==> config.mk <==
export PLATFORM = asap7
export DESIGN_NAME = mem_req_arbiter
export DESIGN_NICKNAME = d
export VERILOG_FILES = /design/src/rtl/mem_req_arbiter.sv
export SDC_FILE = /design/constraint.sdc
export NUM_CORES = 1
export LEC_CHECK = 0
export CELL_PAD_IN_SITES_DETAIL_PLACEMENT = 0
export CELL_PAD_IN_SITES_GLOBAL_PLACEMENT = 1
export CORE_UTILIZATION = 30
export CORNER = WC
export CTS_CLUSTER_SIZE = 30
export DETAILED_ROUTE_END_ITERATION = 8
export DONT_BUFFER_PORTS = 1
export GPL_ROUTABILITY_DRIVEN = 0
export GPL_TIMING_DRIVEN = 0
export HOLD_SLACK_MARGIN = 5.0
export PLACE_DENSITY = 0.73
export REMOVE_ABC_BUFFERS = 1
export SYNTH_ARGS = -nofsm -noshare
export SYNTH_HDL_FRONTEND = slang
export SYNTH_SLANG_ARGS = --single-unit
==> constraint.sdc <==
# times in ps, capacitances in fF
create_clock -name CLK -period 450 [get_ports CLK]
set_input_delay 90 -clock CLK [delete_from_list [all_inputs] [get_ports CLK]]
set_output_delay 90 -clock CLK [all_outputs]
set_load 10 [all_outputs]
==> src/rtl/mem_req_arbiter.sv <==
// ----------------------------------------------------------------------------
// mem_req_arbiter
//
// This module shares the single memory-controller port between two requesters:
// the I$ miss path, which only reads, and the D$ miss/writeback path. One owner
// holds the port at a time, and it keeps the grant until its access completes
// or it drops the request.
//
// D$ requests win arbitration by default. A streak counter caps the number of
// consecutive D$ grants that can go through while an I$ request is waiting, so
// instruction refills always make progress.
//
// Ports
//   CLK            clock
//   nRST           asynchronous active-low reset
//   icache_REN     I$ read request, held until icache_wait=0
//   icache_addr    I$ byte address
//   icache_wait    0 only in the cycle the I$ access completes
//   icache_load    read data for I$ (mirrors mem_load)
//   dcache_REN     D$ read request, held until dcache_wait=0
//   dcache_WEN     D$ write request, held until dcache_wait=0
//   dcache_addr    D$ byte address
//   dcache_store   D$ write data
//   dcache_wait    0 only in the cycle the D$ access completes
//   dcache_load    read data for D$ (mirrors mem_load)
//   mem_REN        read strobe to memory controller
//   mem_WEN        write strobe to memory controller
//   mem_addr       address to memory controller
//   mem_store      write data to memory controller
//   mem_load       read data from memory controller
//   mem_ready      in-flight access completes this cycle
//   arb_state_out  current arbiter state (debug)
//   arb_error      sticky protocol error flag
// ----------------------------------------------------------------------------
module mem_req_arbiter #(
    parameter int MAX_D_STREAK = 4
) (
    input  logic        CLK,
    input  logic        nRST,
    input  logic        icache_REN,
    input  logic [31:0] icache_addr,
    output logic        icache_wait,
    output logic [31:0] icache_load,
    input  logic        dcache_REN,
    input  logic        dcache_WEN,
    input  logic [31:0] dcache_addr,
    input  logic [31:0] dcache_store,
    output logic        dcache_wait,
    output logic [31:0] dcache_load,
    output logic        mem_REN,
    output logic        mem_WEN,
    output logic [31:0] mem_addr,
    output logic [31:0] mem_store,
    input  logic [31:0] mem_load,
    input  logic        mem_ready,
    output logic [1:0]  arb_state_out,
    output logic        arb_error
);

    typedef enum logic [1:0] {
        ARB_IDLE = 2'b00,
        ARB_I    = 2'b01,
        ARB_D    = 2'b10,
        ARB_BAD  = 2'b11
    } arb_state_t;

    localparam int            SW         = $clog2(MAX_D_STREAK + 1);
    localparam logic [SW-1:0] STREAK_MAX = SW'(MAX_D_STREAK);

    function automatic logic [SW-1:0] streak_sat_inc(input logic [SW-1:0] s);
        if (s >= STREAK_MAX) begin
            return STREAK_MAX;
        end
        return s + SW'(1);
    endfunction

    arb_state_t    state_q, state_d;
    logic [SW-1:0] streak_q, streak_d;
    logic          err_q, err_d;
    logic          dwen_prev_q;
    logic          d_req;

    assign d_req = dcache_REN | dcache_WEN;

    // Registered control state
    always_ff @(posedge CLK or negedge nRST) begin
        if (!nRST) begin
            state_q     <= ARB_IDLE;
            streak_q    <= '0;
            err_q       <= 1'b0;
            dwen_prev_q <= 1'b0;
        end else begin
            state_q     <= state_d;
            streak_q    <= streak_d;
            err_q       <= err_d;
            dwen_prev_q <= dcache_WEN;
        end
    end

    // Next-state and mem-side outputs; strobes follow the owner's live request
    always_comb begin
        state_d     = state_q;
        streak_d    = streak_q;
        err_d       = err_q;
        mem_REN     = 1'b0;
        mem_WEN     = 1'b0;
        mem_addr    = '0;
        mem_store   = '0;
        icache_wait = 1'b1;
        dcache_wait = 1'b1;

        // A simultaneous read and write from D$ is illegal in any state.
        if (dcache_REN && dcache_WEN) begin
            err_d = 1'b1;
        end

        case (state_q)
            ARB_IDLE: begin
                if (d_req && (!icache_REN || (streak_q < STREAK_MAX))) begin
                    state_d = ARB_D;
                end else if (icache_REN) begin
                    state_d = ARB_I;
                end
            end

            ARB_I: begin
                mem_REN     = icache_REN;
                mem_addr    = icache_addr;
                icache_wait = ~mem_ready;
                if (!icache_REN) begin
                    // Fetch restart: abandon the access, streak untouched.
                    state_d = ARB_IDLE;
                end else if (mem_ready) begin
                    state_d  = ARB_IDLE;
                    streak_d = '0;
                end
            end

            ARB_D: begin
                mem_REN     = dcache_REN;
                mem_WEN     = dcache_WEN;
                mem_addr    = dcache_addr;
                mem_store   = dcache_store;
                dcache_wait = ~mem_ready;
                if (!d_req) begin
                    // Withdrawing a write mid-flight may leave memory half-updated.
                    state_d = ARB_IDLE;
                    if (dwen_prev_q) begin
                        err_d = 1'b1;
                    end
                end else if (mem_ready) begin
                    state_d  = ARB_IDLE;
                    streak_d = icache_REN ? streak_sat_inc(streak_q) : '0;
                end
            end

            default: begin
                state_d = ARB_IDLE;
                err_d   = 1'b1;
            end
        endcase
    end

    assign icache_load   = mem_load;
    assign dcache_load   = mem_load;
    assign arb_state_out = state_q;
    assign arb_error     = err_q;

endmodule
==> flow_results.org, run 1 <==
** Worst setup path
- Number of buffers and inverters on the critical path :: 3
- Max incr delay on CP :: between 90 and 100 ps
- Worst reg-to-reg setup slack :: 73 ps
- Launching point of the worst reg2reg path :: arb_state_out[1]$_DFFE_PN0P_
- In this run the worst path has a maximum fanout of 16.
- Among the stages of the critical path, the cell type that occurs most often is BUFx6f.
- The worst setup path is captured at an output port.
- The setup path with the least slack is of type flip-flop to output port.
- In this run the critical register-to-register path is captured at streak_q[1]$_DFFE_PN0P_.
- At the worst endpoint, the required time is 360 ps.
- At the worst endpoint, the arrival time is 360 ps.
- Library cell contributing the largest single delay on the critical path :: DFFASRHQNx1
- Counting cells, the worst reg-to-reg path comes to 6.
- Launching element type of the critical path :: flip-flop
- Broken down by cell family, the worst path's largest delay share belongs to buffers and inverters.
- The signal on the critical path passes through BUFx6f > BUFx6f > BUFx6f > AND3x2.

** Hold path
- Hold/Removal Path Class :: input port to flip-flop
- Hold_sp :: icache_REN
- Counting instances, the worst hold path has a depth of 1.
- Worst-case hold path end point :: arb_state_out[0]$_DFFE_PN0P_

** Yosys
- Compound-Gate Fraction of Synth Area :: between 20% and 30%
- Async SR Flop Fraction :: 100.0%
- Warnings from Yosys :: 1
- Among all flip-flop cells after synthesis, the most frequent one is DFFASRHQNx1.
- By instance count, the leading cell after synthesis is BUFx2.
- Simple-gate area share of the yosys netlist :: 24.05%
- Xor-xnor portion of the synthesized cell area :: 0%
- The synthesized design contains 7 register bits.
- Synthesized-area fraction occupied by adder cells :: 0%
- Mapped Avg Cell Area :: 0.1019 µm²
- Synth cell count leaders :: BUFx2 (73), AND3x1 (36), AO22x1 (32), DFFASRHQNx1 (7), BUFx3 (6)
- Summing every instance area after synthesis gives 19.16 µm².
- Of all cell types, the one taking the most synthesized area is BUFx2.
- Sorting the synthesized cells by area gives the leading types as BUFx2 (28%), AO22x1 (22%), AND3x1 (16%).
- Sequential cells were found to cover 13.85% of the synthesized design area.
- By area, the combinational part of the netlist is dominated by buffers and inverters.
- Counting distinct cell types in the post-synthesis netlist gives 23.
- Synth top area share :: about 28%
- The cell count after synthesis came out at 188.

** Floorplan
- Num ports :: 269
- In this run the horizontal extent of the chip is 9.991 µm.
- Overall die area :: 99.82 µm²
- Once the floorplan was initialized, standard cells occupied 30.82% of the core.
- The initialized floorplan defines 29 standard-cell rows.
- Core area :: 62.15 µm²
- Y dimension of the die :: 9.991 µm

** Cells and area
- Ratio of cells with drive above 1 in the final layout :: a little over two thirds
- Compared with the post-synthesis result, the final layout area differs by 5.937%.
- In the final layout, flip-flops and latches occupy 2.654 µm².
- Fill cell count :: 280
- Ant. Diodes :: 0
- Summing all multi-input logic gate instances after layout gives 13.47 µm².
- Final core area utilization :: 32.65%
- The net count of the finished layout is 273.

** Power and ir drop
- The worst-case IR drop observed on VDD is 818.8 µV.
- Leakage power summed over all cells :: roughly 0.24 µW
- PD cells :: 8509 nW/µm²

** Placed design
- Hpwl dp :: just under 1000 µm
- Prior to clock tree synthesis, the placed netlist has a worst setup slack of -104.1 ps.
- During placement, the flow inserted port buffers numbering 0.

** Job
- Max-cap violations in this run came to 0.

** Timing
- Dividing the final minimum period by the clock period gives 100.0%.
- Crit path setup slack, layout :: -0.1192 ps
- The worst pin sits at a relative slew slack of about half.
- Between clock sinks in the finished design, the worst skew comes to slightly above 4 ps.
- Peak clock frequency supported by timing :: 2222 MHz
- For the pin with the worst max-slew slack, the measured transition is 163.2 ps.
- The count of final max-slew check failures came to 0.
- Final Hold Fails :: 0
- Final setup violation count :: 1
- For the finished layout, the period the worst path requires is 450.1 ps.
- Setup repair after global routing could not meet its margin everywhere.

** Clock tree
- TritonCTS built the clock tree.
- Counting every sink on the clock net gives 7.
- Counting the buffers created by CTS gives 3.
- CTS H-tree lvls :: 1
- Reg clk slew, reported paths :: 25 ps
- Maximum count of clock buffers along a single path :: 2
- Source-to-sink clock delay at the later pin of the worst-skew pair :: 56 ps
- Clock root cell :: BUFx2

** Detailed routing
- The detailed router finished its first iteration with 19 violations.
- Total wire length after detailed routing :: approximately 1200 µm
- The detail route stage leaves a number of antenna-violating nets equal to 0.
- In the routed design, unresolved DRC markers number 0.
- Using the TritonRoute via totals, the vias-per-cell ratio works out to 8.990.
- Total number of vias :: 1,762
- The first detailed-routing pass took 4 iterations.
- DR WL/cell :: 5.878 µm

** Status
- Status :: finished, violations left
- The final reports fail on setup timing.

** Global routing
- Combined global-route utilization of all metal layers :: about an eighth
- The first global-routing pass estimated 1406 µm of wire.
- Entering global routing, the biggest net connects 20 pins.
- The via count of the first global-routing pass was 1,666.
- Leftover overflow at the end of global routing :: 0
-- cells in the final DEF (no fill, tap or decap) --
cell type and count:
AO22x2 32, OR2x6 1, AO21x1 2, AND3x1 8, BUFx2 9, AOI22x1 1, NAND2x1 1, TIEHIx1 7
AO221x1 2, AND3x2 16, OR3x1 2, INVx1 4, AND5x1 1, AND2x6 3, AND2x2 1, AND3x4 14
INVx6 2, OA21x2 1, OAI21x1 4, BUFx6f 4, OA211x2 2, INVx4 3, AO21x2 1, AND2x4 3
AND4x1 2, NAND2x2 2, BUFx3 3, DFFASRHQNx1 7
-- per-layer routing --
metal	track usage [%]	vias up	wire length [µm]
M7	0	-	1
M6	5.754	10	42
M5	23.61	50	347
M4	16.56	165	294
M3	11.79	270	249
M2	14.51	762	216
M1	-	505	-
-- kinds of logic after synthesis --
logic type	after synthesis
flops	7
other cells	1
buf+inv	85
compound gates	45
simple gates	50
-- state kept, by name, summed over array words and instances, names as in the netlist --
name / cells
streak_q: 3
arb_state_out: 2
arb_error: 1
dwen_prev_q: 1
-- power breakdown --
group / total (µW) / internal [µW] / leakage (µW) / switching, µW
clock: 12.5 / 6.95 / 0.00377 / 5.58
combinational: 143 / 35.4 / 0.223 / 107
sequential: 17.3 / 15.2 / 0.0159 / 2.07
total: 173 / 57.6 / 0.243 / 115
-- what timing repair did --
item / in CTS / in global routing
endpoints found under the setup margin: 70 / 52
hold buffers: 1 / 1
setup buffers: 6 / 1
hold endpoints to repair: 7 / 1
gates resized for setup: 73 / 18
pin swaps: 8 / 6
gates cloned: 6 / 1
-- per-stage QoR --
step	setup TNS [ps]	power [µW]	instances	hold WS (ps)	cell area, µm²
global route	-195.1	176.7	196	25.94	20.30
CTS	-286.4	170.5	193	7.973	19.73
finish	-0.1192	172.7	196	28.58	20.30
floorplan	-6270	131.8	115	61.75	13.57
detailed placement	-4631	139.1	176	61.94	15.70
global placement	-10040	138.4	173	61.93	15.27
-- how the worst max path moves through the flow --
stage | from | endpoint | slack, ps | cells after the start
finish | arb_state_out[0]$_DFFE_PN0P_ | mem_store[5] | -0.1 | 4
global route | arb_state_out[0]$_DFFE_PN0P_ | mem_store[3] | -7 | 4
CTS | arb_state_out[0]$_DFFE_PN0P_ | mem_store[29] | -15 | 4
detailed placement | arb_state_out[1]$_DFFE_PN0P_ | mem_addr[25] | -104 | 3
global placement | arb_state_out[0]$_DFFE_PN0P_ | mem_addr[25] | -238 | 3
floorplan | arb_state_out[0]$_DFFE_PN0P_ | mem_addr[0] | -169 | 3
-- area by class of cell --
cell class / instances / area share, %
inverters: 6 / 2.011
multi-input cells: 99 / 66.38
well taps: 58 / 8.333
flip-flops and latches: 7 / 13.07
tie cells: 7 / 1.509
repair buffers: 12 / 5.963
repair inverters: 3 / 1.293
clock buffers: 4 / 1.437
Power figures use the tool's default switching activity.
==> run 2, diff against run 1 <==
--- a/config.mk
+++ b/config.mk
@@ -12,11 +12,11 @@
 export CTS_CLUSTER_SIZE = 30
 export DETAILED_ROUTE_END_ITERATION = 8
 export DONT_BUFFER_PORTS = 1
-export GPL_ROUTABILITY_DRIVEN = 0
+export GPL_ROUTABILITY_DRIVEN = 1
 export GPL_TIMING_DRIVEN = 0
 export HOLD_SLACK_MARGIN = 5.0
 export PLACE_DENSITY = 0.73
-export REMOVE_ABC_BUFFERS = 1
+export SETUP_SLACK_MARGIN = 5.0
 export SYNTH_ARGS = -nofsm -noshare
 export SYNTH_HDL_FRONTEND = slang
 export SYNTH_SLANG_ARGS = --single-unit
==> run 2 against run 1 <==
The run still ends with setup timing unresolved; worst setup slack worse by 17 ps; final cell count is 32% higher; wire length is 37% lower; largest cell class unchanged.
==> flow_results.org, run 2 (synthesized netlist as in run 1, its figures left out) <==
** Global routing
- Via count of the first global-routing pass :: 1,957 (+17%)
- Wire length of the first global-routing pass :: 1004 µm (-29%)
- Largest net degree at the start of global routing :: 11 (-45%)
- Combined global-route utilization of all metal layers :: 7.901% (-5.2 points)
- Leftover overflow at the end of global routing :: 0 (unchanged)

** Cells and area
- Fill cell count :: 290 (+3.6%)
- Final non-filler cell total :: 259 (+32%)
- Count of nets after finishing :: 336 (+23%)
- Ratio of cells with drive above 1 in the final layout :: 78.61% (+8.3 points)
- Most common cell after layout, fill and taps aside :: BUFx2
- Counting flops per register, the top entry is streak_q.
- Ant. Diodes :: 0 (unchanged)
- Final core area utilization :: 41.97% (+9.3 points)
- Number of flip-flops under the largest register name :: 3 (unchanged)
- Most used cells in the layout excluding fill and tap cells :: BUFx2 (72), AND3x4 (29), AO22x2 (29), BUFx3 (9)
- Area growth from synthesis to layout :: 36.15%

** Worst setup path
- Launching element type of the critical path :: flip-flop
- The critical path data required time was 360 ps (about the same).
- In this design, the critical path's most frequently occurring cell is BUFx3.
- On the critical path the largest part of the delay comes from flip-flops.
- Number of buffers and inverters on the critical path :: 2 (-1)
- The data arrival time of the critical path is 378 ps (+17 ps).
- Origin of the worst setup path :: arb_state_out[0]$_DFFE_PN0P_
- Walking the worst path, the cells encountered are BUFx3 > AND2x4 > BUFx3 > AO22x2.
- Max incr delay on CP :: 112 ps (+14 ps)
- The maximum fanout along the worst path came to 10 (-6).
- The startpoint identified for the worst register-to-register timing path is arb_state_out[0]$_DFFE_PN0P_.
- On the critical path, the stage with the largest delay is an instance of DFFASRHQNx1.
- The worst setup path is captured at an output port.
- Critical path class :: flip-flop to output port

** Detailed routing
- Total wire length after detailed routing :: 721 µm (-37%)
- The mean routed wirelength per cell was 2.784 µm (-53%).
- The number of remaining DRC errors is 0 (unchanged).
- The violation count after the first detailed-route iteration is 23 (+4).
- The average via count per standard cell is 7.236 (-20%).
- The total number of vias was 1,874 (+6.4%).
- The remaining antenna violation count is 0 (unchanged).
- The first-pass iteration count of the detailed router came to 3 (-1).

** Floorplan
- The die width is 9.991 µm (unchanged).
- The number of primary I/O pins is 269 (unchanged).
- The standard-cell row count was 29 (unchanged).
- The core area was 62.15 µm² (unchanged).
- The effective utilization at floorplan came to 30.82% (unchanged).
- The y dimension of the die was 9.991 µm (unchanged).
- Overall die area :: 99.82 µm² (unchanged)

** Timing
- The slew at the pin closest to its max-slew limit came to 168.8 ps (+5.509 ps).
- Peak clock frequency supported by timing :: 2139 MHz (-3.7%)
- The post-route clock skew came to 3.739 ps (-0.3826 ps).
- The worst max-slew margin expressed relative to the limit was 47.27% (-1.7 points).
- Setup repair after global routing could not meet its margin everywhere.
- Final Hold Fails :: 0 (unchanged)
- Final setup violation count :: 32 (+31)
- Slew Viols, Final :: 0 (unchanged)
- The time the final worst path needs with I/O delays and setup came to 467.5 ps (+17.43 ps).
- The period utilization came to 103.9% (+3.9 points).
- The aggregate negative setup slack was -450.9 ps (-450.8 ps).
- The setup slack after layout was -17.55 ps (-17.43 ps).

** Clock tree
- The number of buffers added by the clock tree synthesis step was 3 (unchanged).
- The maximum number of buffers from clock root to sink was 2 (unchanged).
- Reg clk slew, reported paths :: 23 ps (-2 ps)
- CTS H-tree lvls :: 1 (unchanged)
- Source-to-sink clock delay at the later pin of the worst-skew pair :: 54 ps (-3 ps)
- TritonCTS clock tree :: built
- The number of sinks handled by clock tree synthesis came to 7 (unchanged).
- The root buffer cell chosen for the clock tree is BUFx2.

** Placed design
- The worst setup timing slack at the placement stage was -19.85 ps (+84.29 ps).
- Number of cells after detailed placement :: 252 (+43%)
- Gpl congestion :: 0.5549
- The detailed-placement wirelength estimate is 644.5 µm (-34%).
- The number of I/O port buffers was 0 (unchanged).

** Status
- The flow ran to the end, but the final reports show violations.
- The checks that failed: setup timing.

** Power and ir drop
- The total power divided by cell area was 8006 nW/µm² (-5.9%).
- The standby leakage power was 0.3104 µW (+28%).
- Total Power :: 208.8 µW (+21%)
- The worst IR drop on VDD was 955.8 µV (+17%).

** Hold path
- In this run the most critical hold path is launched from dcache_WEN.
- Hold/Removal Path Class :: input port to flip-flop

** Job
- The count of max-cap constraint violations was 0 (unchanged).
## run 2: through the flow
stage	cell area (µm²)	hold WS, ps
floorplan	19.42	61.75
global placement	21.11	62.04
detailed placement	21.11	62.06
CTS	25.75	9.538
global route	26.08	6.595
finish	26.08	9.892
## run 2: area by class of cell
type	instances	area [µm²]	share of cell area, %
tie	7	0.3062	1.174
multi-input combinational	95	14.30	54.84
timing repair buffer	3	0.2187	0.8385
sequential	7	2.654	10.17
tap	58	1.691	6.484
buffer	79	6.313	24.20
inverter	6	0.3062	1.174
clock buffer	4	0.2916	1.118
## run 2: where the power goes
group          switching (µW)  internal, µW
Combinational             134          45.3
Clock                    4.89          6.94
Sequential               2.09          15.2
## run 2: path summary, 6_finish.rpt
path	to	depth (start not counted)	slack, ps
min	dwen_prev_q$_DFF_PN0_	0	10
min reg2reg	streak_q[2]$_DFFE_PN0P_	1	104
max reg2reg	streak_q[1]$_DFFE_PN0P_	4	105
max in group asynchronous	streak_q[1]$_DFFE_PN0P_	1	400
max	mem_addr[29]	4	-18
min in group asynchronous	arb_state_out[0]$_DFFE_PN0P_	1	32
## run 2: routing by layer
metal	wire length [µm]	vias to the layer above	GRT usage [%]
M7	0	-	0
M6	0	0	0
M5	96	0	5.484
M4	183	127	8.792
M3	248	318	12.19
M2	192	802	13.41
M1	-	627	-
## run 2: repair_timing
action / CTS / global route
setup buffers: 2 / 0
hold buffers: 1 / 0
endpoints found under the setup margin: 68 / 67
pin swaps: 4 / 8
cloned: 0 / 0
resized for setup: 101 / 8
hold endpoints to repair: 7 / 0
